===== config.mk =====
export PLATFORM = asap7
export DESIGN_NAME = pipe_stall_ctrl
export DESIGN_NICKNAME = d
export VERILOG_FILES = /design/src/rtl/pipe_stall_ctrl_pkg.sv /design/src/rtl/pipe_stall_ctrl_div_occupancy_cnt.sv /design/src/rtl/pipe_stall_ctrl.sv
export SDC_FILE = /design/constraint.sdc
export NUM_CORES = 1
export LEC_CHECK = 0
export ABC_AREA = 1
export ABC_CLOCK_PERIOD_IN_PS = 880
export CAP_MARGIN = 20
export CORE_MARGIN = 1
export CORE_UTILIZATION = 48
export CORNER = WC
export CTS_CLUSTER_DIAMETER = 30
export DETAILED_ROUTE_END_ITERATION = 16
export DONT_BUFFER_PORTS = 1
export HOLD_SLACK_MARGIN = 10.0
export PLACE_DENSITY = 0.65
export SLEW_MARGIN = 20
export SYNTH_ARGS = -nofsm -noshare
export SYNTH_HDL_FRONTEND = slang
export SYNTH_SLANG_ARGS = --single-unit

===== constraint.sdc =====
# times in ps, capacitances in fF
create_clock -name clk -period 880 [get_ports clk]
set_input_delay 44 -clock clk [delete_from_list [all_inputs] [get_ports clk]]
set_output_delay 44 -clock clk [all_outputs]
set_load 10 [all_outputs]

===== src/rtl/pipe_stall_ctrl_pkg.sv =====
// Shared definitions for the pipeline stall/flush sequencer.
// Latency: n/a (types, constants and pure functions only).
// Backpressure: n/a.
//
// Contents:
//   state_e      exception FSM encodings (ST_RUN / ST_EXC_WAIT / ST_IF_DRAIN)
//   SRC_*        stall-source indices, oldest stage first (index 0 = MEM2)
//   prefix_or    per-index "this source or any older source stalls"
//   oldest_only  one-hot of the oldest asserted stall source (bubble point)
package pipe_stall_ctrl_pkg;

  typedef enum logic [1:0] {
    ST_RUN      = 2'd0,
    ST_EXC_WAIT = 2'd1,
    ST_IF_DRAIN = 2'd2
  } state_e;

  localparam int N_SRC  = 4;
  localparam int SRC_M2 = 0;  // dcache_stall
  localparam int SRC_EX = 1;  // divide occupancy
  localparam int SRC_ID = 2;  // load-use hazard
  localparam int SRC_IF = 3;  // icache_stall

  // Bit i set when source i or any older source (lower index) is stalling.
  function automatic logic [N_SRC-1:0] prefix_or(input logic [N_SRC-1:0] v);
    logic [N_SRC-1:0] r;
    r[0] = v[0];
    for (int i = 1; i < N_SRC; i++) begin
      r[i] = r[i-1] | v[i];
    end
    return r;
  endfunction

  // Keep only the oldest asserted source; younger stalls are covered by its hold.
  function automatic logic [N_SRC-1:0] oldest_only(input logic [N_SRC-1:0] v);
    return v & ~(prefix_or(v) << 1);
  endfunction

endpackage


===== src/rtl/pipe_stall_ctrl_div_occupancy_cnt.sv =====
// Divide occupancy counter: tracks how many EX cycles a divide still owns.
// Latency: busy rises the cycle after an accepted start.
// Backpressure: start ignored while busy; clr wins over load and decrement.
//
// Ports:
//   clk    in  clock
//   rst    in  synchronous active-low reset
//   start  in  divide issued in EX this cycle
//   clr    in  force counter to zero (exception commit)
//   busy   out counter non-zero
module div_occupancy_cnt #(
  parameter int DIV_CYCLES = 32
) (
  input  logic clk,
  input  logic rst,
  input  logic start,
  input  logic clr,
  output logic busy
);
  import pipe_stall_ctrl_pkg::*;

  localparam int CW = $clog2(DIV_CYCLES);
  // The issue cycle itself counts as the first divide cycle.
  localparam logic [CW-1:0] LOAD_VAL = CW'(DIV_CYCLES - 1);

  logic [CW-1:0] cnt_d, cnt_q;

  always_comb begin
    cnt_d = cnt_q;
    if (clr) begin
      cnt_d = '0;
    end else if (cnt_q != '0) begin
      cnt_d = cnt_q - CW'(1);
    end else if (start) begin
      cnt_d = LOAD_VAL;
    end
  end

  always_ff @(posedge clk) begin
    if (!rst) begin
      cnt_q <= '0;
    end else begin
      cnt_q <= cnt_d;
    end
  end

  assign busy = (cnt_q != '0);

endmodule


===== src/rtl/pipe_stall_ctrl.sv =====
// Central stall/flush sequencer driving wr/flush pins of the 7 PF..WB registers.
// Latency: zero; outputs are combinational from inputs plus registered state.
// Backpressure: stalls drop write enables oldest-first and bubble the register below.
//
// Ports:
//   clk, rst                      clock, synchronous active-low reset
//   icache_stall, dcache_stall    cache stalls (IF, MEM2)
//   ld_use                        load-use hazard in ID
//   div_start                     divide issued in EX (ignored while div_busy)
//   ex_mispredict                 branch resolved wrong in EX
//   exc_req                       MEM1 exception or eret
//   *_wr / *_flush                per-register write enables and flushes
//   exc_commit                    pulse: PC redirected to exception vector
//   div_busy                      divide still occupying EX
module pipe_stall_ctrl #(
  parameter int DIV_CYCLES = 32
) (
  input  logic clk,
  input  logic rst,
  input  logic icache_stall,
  input  logic dcache_stall,
  input  logic ld_use,
  input  logic div_start,
  input  logic ex_mispredict,
  input  logic exc_req,
  output logic pc_wr,
  output logic pf_if_wr,
  output logic if_id_wr,
  output logic id_ex_wr,
  output logic ex_mem1_wr,
  output logic mem1_mem2_wr,
  output logic mem2_wb_wr,
  output logic pf_if_flush,
  output logic if_id_flush,
  output logic id_ex_flush,
  output logic ex_mem1_flush,
  output logic mem1_mem2_flush,
  output logic mem2_wb_flush,
  output logic exc_commit,
  output logic div_busy
);
  import pipe_stall_ctrl_pkg::*;

  state_e           state_q, state_d;
  logic             mis_pend_q, mis_pend_d;
  logic             div_busy_raw;
  logic             commit;
  logic [N_SRC-1:0] stall_src, hold, bubble;

  // Commit never occurs mid-dcache-stall: MEM1/MEM2 must be able to move.
  assign commit = !dcache_stall &&
                  ((state_q == ST_RUN && exc_req) || state_q == ST_EXC_WAIT);

  div_occupancy_cnt #(
    .DIV_CYCLES (DIV_CYCLES)
  ) u_div_cnt (
    .clk   (clk),
    .rst   (rst),
    .start (div_start),
    .clr   (commit),
    .busy  (div_busy_raw)
  );

  always_comb begin
    stall_src         = '0;
    stall_src[SRC_M2] = dcache_stall;
    stall_src[SRC_EX] = div_busy_raw;
    stall_src[SRC_ID] = ld_use;
    stall_src[SRC_IF] = icache_stall;
    hold   = prefix_or(stall_src);
    bubble = oldest_only(stall_src);

    // Baseline: a register holds when its producer or anything older stalls.
    // MEM1 has no stall source, so it follows MEM2; PF follows IF.
    pc_wr           = !hold[SRC_IF];
    pf_if_wr        = !hold[SRC_IF];
    if_id_wr        = !hold[SRC_IF];
    id_ex_wr        = !hold[SRC_ID];
    ex_mem1_wr      = !hold[SRC_EX];
    mem1_mem2_wr    = !hold[SRC_M2];
    mem2_wb_wr      = !hold[SRC_M2];
    pf_if_flush     = 1'b0;
    if_id_flush     = bubble[SRC_IF];
    id_ex_flush     = bubble[SRC_ID];
    ex_mem1_flush   = bubble[SRC_EX];
    mem1_mem2_flush = 1'b0;
    mem2_wb_flush   = bubble[SRC_M2];
    exc_commit      = 1'b0;
    div_busy        = div_busy_raw;
    state_d         = state_q;
    mis_pend_d      = mis_pend_q;

    if (commit) begin
      // Everything younger than MEM2 is squashed; MEM2 retires into WB.
      // Any mispredict this cycle or pending is moot after the redirect.
      exc_commit      = 1'b1;
      pc_wr           = 1'b1;
      pf_if_wr        = 1'b0;
      if_id_wr        = 1'b0;
      id_ex_wr        = 1'b0;
      ex_mem1_wr      = 1'b0;
      mem1_mem2_wr    = 1'b0;
      mem2_wb_wr      = 1'b1;
      pf_if_flush     = 1'b1;
      if_id_flush     = 1'b1;
      id_ex_flush     = 1'b1;
      ex_mem1_flush   = 1'b1;
      mem1_mem2_flush = 1'b1;
      mem2_wb_flush   = 1'b0;
      mis_pend_d      = 1'b0;
      state_d         = icache_stall ? ST_IF_DRAIN : ST_RUN;
    end else begin
      // The branch's delay slot is in ID; wrong-path work is only in PF/IF.
      // It can be squashed only when the delay slot advances into EX.
      if ((ex_mispredict || mis_pend_q) && id_ex_wr) begin
        pf_if_wr    = 1'b0;
        if_id_wr    = 1'b0;
        pf_if_flush = 1'b1;
        if_id_flush = 1'b1;
        mis_pend_d  = 1'b0;
      end else if (ex_mispredict) begin
        mis_pend_d  = 1'b1;
      end

      case (state_q)
        ST_RUN: begin
          if (exc_req) begin
            state_d = ST_EXC_WAIT;
          end
        end
        ST_EXC_WAIT: begin
          state_d = ST_EXC_WAIT;
        end
        ST_IF_DRAIN: begin
          // The fetch launched before the redirect returns a stale word:
          // keep PF frozen and bubble IF/ID until it arrives, plus one cycle.
          pc_wr       = 1'b0;
          pf_if_wr    = 1'b0;
          if_id_wr    = 1'b0;
          if_id_flush = 1'b1;
          if (!icache_stall) begin
            state_d = ST_RUN;
          end
        end
        default: begin
          state_d = ST_RUN;
        end
      endcase
    end

    if (!rst) begin
      pc_wr           = 1'b0;
      pf_if_wr        = 1'b0;
      if_id_wr        = 1'b0;
      id_ex_wr        = 1'b0;
      ex_mem1_wr      = 1'b0;
      mem1_mem2_wr    = 1'b0;
      mem2_wb_wr      = 1'b0;
      pf_if_flush     = 1'b0;
      if_id_flush     = 1'b0;
      id_ex_flush     = 1'b0;
      ex_mem1_flush   = 1'b0;
      mem1_mem2_flush = 1'b0;
      mem2_wb_flush   = 1'b0;
      exc_commit      = 1'b0;
      div_busy        = 1'b0;
    end
  end

  always_ff @(posedge clk) begin
    if (!rst) begin
      state_q    <= ST_RUN;
      mis_pend_q <= 1'b0;
    end else begin
      state_q    <= state_d;
      mis_pend_q <= mis_pend_d;
    end
  end

endmodule


After elaboration in Yosys (flattened, before gate mapping). Index checks and enable logic that the tools add are counted. Widths: inputs -> output; s select.

Register bits: 8. Logic and storage cells: 67. Output and inout port bits: 15. Input bits: 8.

$add $sub $neg: 1. Bitwise logic cells: 6. Reductions and logical operators: 15. Mux-type cells: 38. Equality and inequality tests: 4.

Operator list (count): $mux 1 (31); $mux 5 (2); $mux 2 (4); $ne 3x3->1 const B (2); $pmux 2 s3 (1); $reduce_bool 5->1 (1); $sub 5x1->5 const B (1); $and 4x4->4 (1); $logic_not 1->1 (4); $not 4->4 (1); $logic_and 1x1->1 (3); $or 1x1->1 (3); $reduce_or 3->1 (1); $eq 2x1->1 const B (1); $eq 2x2->1 const B (1); $logic_not 2->1 (1); $logic_or 1x1->1 (2); $reduce_and 2->1 (1); $reduce_bool 2->1 (1); $reduce_or 2->1 (1); $not 1->1 (1).

Logic depth before layout (Yosys ltp). Gate-level depths: netlist of the first run.

Depth in word-level cells: 9. Gate-level depth with buffers: 7.

Cells and area by module. A second synthesis of the first run with hierarchy kept.

Cells, all modules: 75. Area total of the unflattened synthesis: 8.967 µm².

Modules (own cells, without submodules): div_occupancy_cnt (cells an instance 33, area each 4.505 µm², instances 1, seq. area each 1.458 µm²); pipe_stall_ctrl (cells an instance 42, area each 4.461 µm², instances 1, seq. area each 0.875 µm²).

Worst setup path after synthesis of the first run. OpenSTA, ideal clock, no wires.

Path type: register to output. From: register u_div_cnt.cnt_q[0]. To: output pf_if_wr. Stages on the path, launching flop included: 8. Buffers on the path: 1. Arrival time: 376.8 ps. Setup slack: 459.2 ps. Required time: 836.0 ps. Path through: DFFHQNx1 > NAND2x2 > NOR2x2 > NAND2x2 > NOR2x2 > AOI21x1 > AND2x4 > BUFx2.

Word-level cells in the longest chain between the ends: 9. Elaborated cells between the ends (all ways): 11. Classes of those cells: mux: 4; bitwise: 3; reduce/logical: 4.

Ends and longest elaborated chain: start: declaration (RTL line pipe_stall_ctrl_div_occupancy_cnt.sv:26) `logic [CW-1:0] cnt_d, cnt_q;`; start signal: assignment (RTL line pipe_stall_ctrl_div_occupancy_cnt.sv:43) `cnt_q <= cnt_d;`; $reduce_bool 5->1 (*) (RTL line pipe_stall_ctrl_div_occupancy_cnt.sv:47) `assign busy = (cnt_q != '0);`; $or 1x1->1 (*) (2 in series) (RTL line pipe_stall_ctrl_pkg.sv:29) `r[i] = r[i-1] | v[i];`; $or 1x1->1 or $logic_not 1->1 (tied branches); $logic_not 1->1 or $logic_and 1x1->1 (tied branches); $mux 1 (*) (4 in series); end: declaration (RTL line pipe_stall_ctrl.sv:27) `output logic pf_if_wr,`.

Every way passes the cells marked *; elsewhere a longest branch is shown, timed or not.

Worst setup path in the final report of the first run.
From: register u_div_cnt.cnt_q[0]. To: output pf_if_flush.

Word-level cells in the longest chain between the ends: 8.

Ends and longest elaborated chain: $reduce_bool 5->1 (RTL line pipe_stall_ctrl_div_occupancy_cnt.sv:47); $or 1x1->1 (2 in series) (RTL line pipe_stall_ctrl_pkg.sv:29); $logic_not 1->1 (RTL line pipe_stall_ctrl.sv:78) `id_ex_wr = !hold[SRC_ID];`; $logic_and 1x1->1 (RTL line pipe_stall_ctrl.sv:115) `if ((ex_mispredict || mis_pend_q) && id_ex_wr) begin`; $mux 1 (RTL line pipe_stall_ctrl.sv:115); $mux 1 (RTL line pipe_stall_ctrl.sv:93) `if (commit) begin`; $mux 1 (RTL line pipe_stall_ctrl.sv:151) `if (!rst) begin`; end: declaration (RTL line pipe_stall_ctrl.sv:33) `output logic pf_if_flush,`.

Every way passes these cells.

==> reports/metrics.cfg, run 1 <==
[route]
drt_wl_total_um=127
route.detailed.drc=0
vias=479
first_pass_iters=2
first_iter_violations=9
via_per_inst=5.04
wl_per_cell_um=1.34
ant_nets=0

[clocking]
cts_tree=done
h-tree-depth=1
clock_latency_ps=54
clockRootBuffer=BUFx2
cts_hold_buf=1
cts_inserted_buffers=3
clk_pin_slew_ps=24
clkSinkCount=8
clock_path_buffers=2
post_cts_resized=0
cts_setup_buffers=0

[power]
p_leak_nw=99.1
totalPowerFinal_mw=0.0384
p_per_area_nw_per_um2=4340
peakVddDrop_v=0.000877

[cells_and_area]
final_util_pct=58.5
fill_cells=95
area_growth_pct=11.2
final_layout_size_suffix_gt1_share_pct=46.3
finalNetCount=77
antenna_cells=0
final_cell_count_no_fill=95
final_area_um2=8.84

[sta]
layout_setup_ws_ps=427
post-route-min-period_ps=453
hold_viol=0
final-setup-viol-count=0
max_freq_ghz=2.21
rsz0062_at_grt=false
tightest_slew_ps=196
relSlewSlack_pct=38.7
tns_ps=0
slew_viol_final=0
skew_ps=3.22
fin_crit_sh_pct=51.4
holdWs_ps=16.7

[global_routing]
grt_pass1_wl_um=205
m2_usage_pct=9.53
grt_pass1_vias=487
grtUsagem3_pct=7.43
gr-total-overflow=0
grtUsageTotal_pct=4.67
grt_max_degree=7
gr-usage-m4_pct=3.22
grt-busiest-layer=M2

[setup_path]
startpoint_type=flip-flop
cp.required_ps=836
path_class=flip-flop to primary output
r2r_cells=6
end_kind=primary output
crit_path_max_fanout=5
cp_cell_sequence=NAND2x2, NOR2x2, NAND2x2, NOR2x2, AOI21x1, NOR2x1
cp_slowest_cell=DFFHQNx1
arrival_ps=409
max_stage_delay_ps=105

[placement]
dp_slack_ps=485
placement.io_buffers=0
hpwlAfterDp_um=114
place.gp.congestion=0.474
place_inst=91
placed_area_um2=8.54

[floorplan]
core-area_um2=15.1
initial_core_util_pct=52.6
die_area_um2=36.8
io_pins=23
die_x_um=6.07
die_h_um=6.07
rows=14

[synthesis]
syn_area_per_cell_um2=0.120
ys_warn_count=1
synth_top_area_share_pct=29.4
ys_top_cells_by_area=DFFHQNx1 (29%), AND2x2 (8.8%), NOR2x1 (8.8%)
ys_ff_latch=8
synth_cell_types=22
seq_area_frac_synth_pct=29.4
netlist_area_um2=7.95
yosys-top-cells-count=AND2x2 (8), DFFHQNx1 (8), NOR2x1 (8)
yosys.area.top_type=DFFHQNx1
synthArstFlopShare_pct=0
netlist_instances=66
synth_flop_cell=DFFHQNx1
synth_nets=74

[flow_run]
maxCapViolations=0

[hold_path]
holdPathStages=1
hold_class=input pin to flip-flop

[status]
status=finished, final reports clean

==> layout make-up <==
class	instances	area (um2)	share of cell area (%)
clock buffers	3	0.219	2.48
well taps	28	0.816	9.24
flip-flops and latches	8	2.33	26.4
repair buffers	1	0.0729	0.825
inverters	9	0.437	4.95
multi-input cells	46	4.96	56.1
==> registers in the layout, summed over array words and instances (netlist names) <==
| name | count |
|---|---|
| u_div_cnt.cnt_q | 5 |
| state_q | 2 |
| mis_pend_q | 1 |
==> critical path: cells and delay by family (launching register included) <==
kind            cells  cell delay [ps]
simple gates        5              211
flops               1              105
compound gates      1               35
==> final timing paths <==
path | slack, ps | start | to
hold / removal | 17 | rst | state_q[1]
setup reg to reg | 557 | u_div_cnt.cnt_q[0] | u_div_cnt.cnt_q[2]
setup / recovery | 427 | u_div_cnt.cnt_q[0] | pf_if_flush
hold reg to reg | 115 | mis_pend_q | mis_pend_q
==> layer usage <==
layer	up-vias	wire length, um
M1	208	-
M2	227	50
M3	29	48
M4	15	16
M5	0	11
M6	0	0
M7	-	0
==> cell families after synthesis <==
family                 after synthesis  synth area share, %
AND/OR/NAND/NOR                     33                 42.0
XOR/XNOR                             2                 4.04
flip-flops                           8                 29.4
AO/OA/AOI/OAI                       11                 16.3
buffers and inverters               12                 8.26
==> where the power goes <==
part           switching (mW)  leakage [nW]  total (mW)  internal (mW)
registers             0.00170          22.0      0.0129         0.0112
clock network         0.00277          2.83     0.00548        0.00271
logic                  0.0132          74.2      0.0200        0.00674
==> placed cells by master, fill, tap and decap left out <==
| master | netlist | routed |
|---|---|---|
| AOI211x1 | 2 | 2 |
| OAI21x1 | 3 | 3 |
| BUFx2 | 3 | 4 |
| OR3x1 | 1 | 1 |
| XOR2x2 | 1 | 1 |
| OA211x2 | 1 | 1 |
| NOR2x1 | 8 | 8 |
| INVx2 | 3 | 3 |
| DFFHQNx1 | 8 | 8 |
| AND2x2 | 8 | 8 |
| INVx1 | 6 | 6 |
| AOI21x1 | 1 | 1 |
| OA21x2 | 1 | 1 |
| AND3x1 | 2 | 2 |
| NOR2x2 | 3 | 3 |
| NAND2x2 | 2 | 2 |
| XNOR2x2 | 1 | 1 |
| OR2x2 | 2 | 2 |
| AO21x1 | 3 | 3 |
| NAND2x1 | 2 | 2 |
| AND3x2 | 3 | 3 |
| AND2x4 | 2 | 2 |
Note: power is estimated with default switching activity, not from simulation.
==> run 2, diff against run 1 <==
--- a/config.mk
+++ b/config.mk
@@ -5,8 +5,8 @@
 export SDC_FILE = /design/constraint.sdc
 export NUM_CORES = 1
 export LEC_CHECK = 0
-export ABC_AREA = 1
-export ABC_CLOCK_PERIOD_IN_PS = 880
+export ABC_AREA = 0
+export ABC_CLOCK_PERIOD_IN_PS = 420
 export CAP_MARGIN = 20
 export CORE_MARGIN = 1
 export CORE_UTILIZATION = 48
==> constraint.sdc (replaced) <==
# times in ps, capacitances in fF
create_clock -name clk -period 420 [get_ports clk]
set_input_delay 21 -clock clk [delete_from_list [all_inputs] [get_ports clk]]
set_output_delay 21 -clock clk [all_outputs]
set_load 10 [all_outputs]
==> reports/metrics.cfg, run 2 <==
[status]
status=finished, final reports clean

[synthesis]
synth_top_area_share_pct=30.3
synthArstFlopShare_pct=0
netlist_area_um2=7.70
ys_top_cells_by_area=DFFHQNx1 (30%), OA21x2 (12%), AND2x2 (10%)
yosys-top-cells-count=AND2x2 (9), OA21x2 (9), DFFHQNx1 (8), INVx1 (8), AND3x1 (6)
synth_xor_area_share_pct=2.08
synth-compound-area-share_pct=24.2
ys_ff_latch=8
synth_cell_types=20
yosys.area.top_type=DFFHQNx1
synth-simple-area-share_pct=34.1
ys_warn_count=1
synthAdderAreaFrac_pct=0
netlist_instances=66
synth_comb_area_leader=simple AND/OR/NAND/NOR gates
syn_area_per_cell_um2=0.117
seq_area_frac_synth_pct=30.3
synth_flop_cell=DFFHQNx1
synth_nets=74

[global_routing]
grt_max_degree=8
gr-total-overflow=0
grt_pass1_vias=559
grt_pass1_wl_um=238
grtUsageTotal_pct=5.39

[power]
p_sw_share_pct=39.6
p_per_area_nw_per_um2=7240
power_frac_comb_pct=50.4
p_int_mw=0.0417
pwr-share-clk_pct=16.6
totalPowerFinal_mw=0.0693
p_leak_nw=124
peakVddDrop_v=0.00177
p_sw_mw=0.0274
seq_power_share_pct=33.1

[setup_path]
max_stage_delay_ps=87
arrival_ps=389
worst-path-buf-inv=1
crit_path_max_fanout=4
path_delay_family=simple AND/OR/NAND/NOR gates
cp_cell_sequence=AND5x2, AND3x2, AND4x1, OA21x2, BUFx12f
path_class=flip-flop to primary output
cp_slowest_cell=DFFHQNx1
end_kind=primary output
startpoint_type=flip-flop
cp.required_ps=399

[floorplan]
io_pins=23
die_h_um=6.00
die_x_um=6.00
initial_core_util_pct=51.7
core-area_um2=14.9
die_area_um2=36.0
rows=14

[placement]
dp_slack_ps=49.5
place.gp.congestion=0.490
hpwlAfterDp_um=118
place_inst=96
placement.io_buffers=0

[route]
vias=630
wl_m3_um=57
route.detailed.drc=0
m4_length_um=18
via_per_inst=5.89
wl_per_cell_um=1.37
first_iter_violations=0
wirelength_m2_um=56
drt_wl_total_um=147
first_pass_iters=1
ant_nets=0

[clocking]
clk_pin_slew_ps=23
cts_tree=done
clockRootBuffer=BUFx2
h-tree-depth=1
clock_latency_ps=55
cts_inserted_buffers=3
clock_path_buffers=2
clkSinkCount=8

[sta]
fin_crit_sh_pct=97.7
max_freq_ghz=2.44
skew_ps=3.60
hold_viol=0
tns_ps=0
post-route-min-period_ps=410
tightest_slew_ps=156
final-setup-viol-count=0
rsz0062_at_grt=false
layout_setup_ws_ps=9.69
slew_viol_final=0
relSlewSlack_pct=51.2

[cells_and_area]
area_growth_pct=24.4
final_cell_mix=BUFx2 (16), AND2x2 (9), OA21x2 (9)
top_regs=u_div_cnt.cnt_q x5, state_q x2, mis_pend_q x1
final_cell_count_no_fill=107
final_layout_size_suffix_gt1_share_pct=57.0
fill_cells=90
largest_reg_flops=5
final_util_pct=64.3
largest_register=u_div_cnt.cnt_q
finalNetCount=89
antenna_cells=0
layout_commonest_cell=BUFx2

[flow_run]
maxCapViolations=0

[hold_path]
hold_class=input pin to flip-flop

-- run 2: cell count changes in the layout (fill, tap and decap cells not counted), moves of 3 or more --
cell    change
BUFx2      +12
OA21x2      +8
NOR2x1      -6
AND3x1      +4
INVx2       -3
NOR2x2      -3
-- run 2: path summary, 6_finish.rpt --
check | endpoint | depth (start not counted) | startpoint | slack (ps)
max | if_id_wr | 5 | u_div_cnt.cnt_q[4] | 10
max reg2reg | u_div_cnt.cnt_q[0] | 5 | u_div_cnt.cnt_q[0] | 129
min reg2reg | mis_pend_q | 2 | mis_pend_q | 115
min | u_div_cnt.cnt_q[1] | 2 | dcache_stall | 12
-- run 2: kinds of logic after synthesis --
| family | count (synthesis) |
|---|---|
| AOI/OAI and AO/OA | 18 |
| xor gates and xnor gates | 1 |
| buffers and inverters | 12 |
| DFF | 8 |
| and+or+nand+nor | 27 |
-- run 2: metal layers --
layer,global-route usage (%),vias up,part of all wire (%)
M7,0,-,0
M6,0,0,0
M5,3.47,0,10
M4,4.10,14,12
M3,8.68,39,39
M2,10.7,330,38
M1,-,247,-
-- run 2: repair_timing --
| item | in CTS | in global routing |
|---|---|---|
| setup buffers | 2 | 1 |
| hold buffers | 5 | 0 |
| setup endpoints to repair | 2 | 2 |
| resized for setup | 0 | 1 |
| pin swaps | 0 | 1 |
| hold endpoints to repair | 6 | 0 |
-- run 2: area by class of cell --
cell class	instances	area, um2	share of cell area, %
clock buffers	3	0.219	2.28
inverters	8	0.350	3.65
multi-input cells	46	4.65	48.6
flip-flops and latches	8	2.33	24.4
well taps	28	0.816	8.52
repair buffers	14	1.21	12.6
-- run 2: through the flow --
| step | cell area [um2] | hold WS, ps |
|---|---|---|
| global placement | 8.66 | 26.7 |
| global route | 9.58 | 11.0 |
| finish | 9.58 | 12.0 |
| floorplan | 7.74 | 24.9 |
| detailed placement | 8.66 | 26.4 |
| CTS | 9.39 | 12.1 |
-- run 2: power by group through the flow --
stage / registers, mW / clock network (mW) / logic [mW]
2_1_floorplan: 0.0248 / 0 / 0.0287
3_3_place_gp: 0.0239 / 0 / 0.0319
3_5_place_dp: 0.0240 / 0 / 0.0319
4_1_cts: 0.0229 / 0.0114 / 0.0339
5_1_grt: 0.0231 / 0.0121 / 0.0362
6_report: 0.0229 / 0.0115 / 0.0349
-- run 2: worst reg2reg max path, stage delays in order, from the launching register on --
cell and delay, ps:
DFFHQNx1 87, BUFx2 49, AND4x2 37, NAND2x1 27
OR2x2 39, AND3x1 36
==> run 3, diff against run 2 <==
--- a/config.mk
+++ b/config.mk
@@ -5,7 +5,7 @@
 export SDC_FILE = /design/constraint.sdc
 export NUM_CORES = 1
 export LEC_CHECK = 0
-export ABC_AREA = 0
+export ABC_AREA = 1
 export ABC_CLOCK_PERIOD_IN_PS = 420
 export CAP_MARGIN = 20
 export CORE_MARGIN = 1
==> reports/metrics.cfg, run 3 (synthesized netlist as in run 1, its figures left out) <==
[clocking]
h-tree-depth=1
clk_pin_slew_ps=24
clockRootBuffer=BUFx2
clock_latency_ps=56
clkSinkCount=8
clock_path_buffers=2
cts_tree=done
cts_inserted_buffers=3

[power]
peakVddDrop_v=0.00232
power_frac_comb_pct=55.9
p_sw_mw=0.0391
p_leak_nw=120
p_int_mw=0.0480
totalPowerFinal_mw=0.0872
p_sw_share_pct=44.8
p_per_area_nw_per_um2=8770
seq_power_share_pct=30.5
pwr-share-clk_pct=13.6

[global_routing]
grtUsageTotal_pct=5.21
grt_max_degree=7
grt_pass1_vias=541
gr-total-overflow=0
grt_pass1_wl_um=219

[sta]
skew_ps=2.77
slew_viol_final=0
max_freq_ghz=2.44
tightest_slew_ps=161
hold_viol=0
rsz0062_at_grt=true
relSlewSlack_pct=49.7
post-route-min-period_ps=410
fin_crit_sh_pct=97.7
final-setup-viol-count=0
tns_ps=0

[hold_path]
hold_class=input pin to flip-flop
holdPathStages=2

[route]
route.detailed.drc=0
drt_wl_total_um=139
first_pass_iters=1
via_per_inst=5.13
wl_m3_um=53
wirelength_m2_um=54
ant_nets=0
wl_per_cell_um=1.28
m4_length_um=17
vias=559
first_iter_violations=0

[cells_and_area]
largest_reg_flops=5
layout_commonest_cell=BUFx2
multi_input_area_um2=5.04
top_regs=u_div_cnt.cnt_q x5, state_q x2, mis_pend_q x1
final_cell_mix=BUFx2 (18), AND2x2 (8), DFFHQNx1 (8)
regArea_um2=2.33
fill_cells=89
area_growth_pct=25.1
largest_register=u_div_cnt.cnt_q
finalNetCount=91
final_layout_size_suffix_gt1_share_pct=56.8
antenna_cells=0

[setup_path]
arrival_ps=389
end_kind=primary output
crit_path_max_fanout=5
path_class=flip-flop to primary output
r2r_cells=7
cp.required_ps=399
startpoint_type=flip-flop

[floorplan]
rows=14
die_h_um=6.07
io_pins=23
die_area_um2=36.8
core-area_um2=15.1
die_x_um=6.07
initial_core_util_pct=52.6

[placement]
hpwlAfterDp_um=111
placement.io_buffers=0
place.gp.congestion=0.490

[flow_run]
maxCapViolations=0

[status]
status=finished, final reports clean

==> run 3: final timing paths <==
path	start	to	slack, ps
worst max-delay path	u_div_cnt.cnt_q[1]	if_id_flush	10
worst min-delay path	icache_stall	state_q[1]	21
worst max register to register	u_div_cnt.cnt_q[1]	u_div_cnt.cnt_q[3]	91
worst min register to register	u_div_cnt.cnt_q[3]	u_div_cnt.cnt_q[4]	118
==> run 3: repair_timing <==
item                                   in CTS  in global routing
pin swaps                                   0                  4
resized for setup                           1                  1
gates cloned                                0                  0
setup buffers                               1                  4
endpoints found under the hold margin       8                  0
hold buffers                                7                  0
setup endpoints to repair                   3                  4
==> run 3: power groups by stage <==
stage / clock network, mW / logic, mW / registers (mW)
after detailed placement: 0 / 0.0424 / 0.0275
after floorplan: 0 / 0.0400 / 0.0272
final: 0.0118 / 0.0488 / 0.0266
after global routing: 0.0132 / 0.0506 / 0.0268
after global placement: 0 / 0.0422 / 0.0275
after CTS: 0.0120 / 0.0448 / 0.0267
==> run 3: final cells by class <==
cell class              instances  area share [%]
clock buffers                   3            2.20
flip-flops and latches          8            23.5
well taps                      28            8.21
repair buffers                 15            11.0
inverters                       9            4.40
multi-input cells              46            50.7
==> run 3: metal layers <==
layer | track usage (%) | up-vias | part of all wire, %
M1 | - | 236 | -
M2 | 9.98 | 274 | 39
M3 | 7.80 | 32 | 38
M4 | 3.94 | 17 | 12
M5 | 4.66 | 0 | 9.4
M6 | 0 | 0 | 0
M7 | 0 | - | 0
==> run 3: through the flow <==
stage	cells	cell area [um2]	util (%)	hold slack, ps	setup slack [ps]
2_1_floorplan	66	7.95	-	35.4	22.2
3_3_place_gp	94	8.76	58.0	37.7	61.1
3_5_place_dp	94	8.76	58.0	38.4	56.9
4_1_cts	105	9.59	63.5	20.0	-1.94
5_1_grt	109	9.94	65.8	16.5	-9.27
6_report	109	9.94	65.8	21.4	9.52
==> run 3: critical path: stages, from the launching register on <==
cell and delay, ps:
DFFHQNx1 100, NAND2x2 33, NOR2x2 27, NAND2x2 32
NOR2x2 27, AOI21x1 42, OAI21x1 69
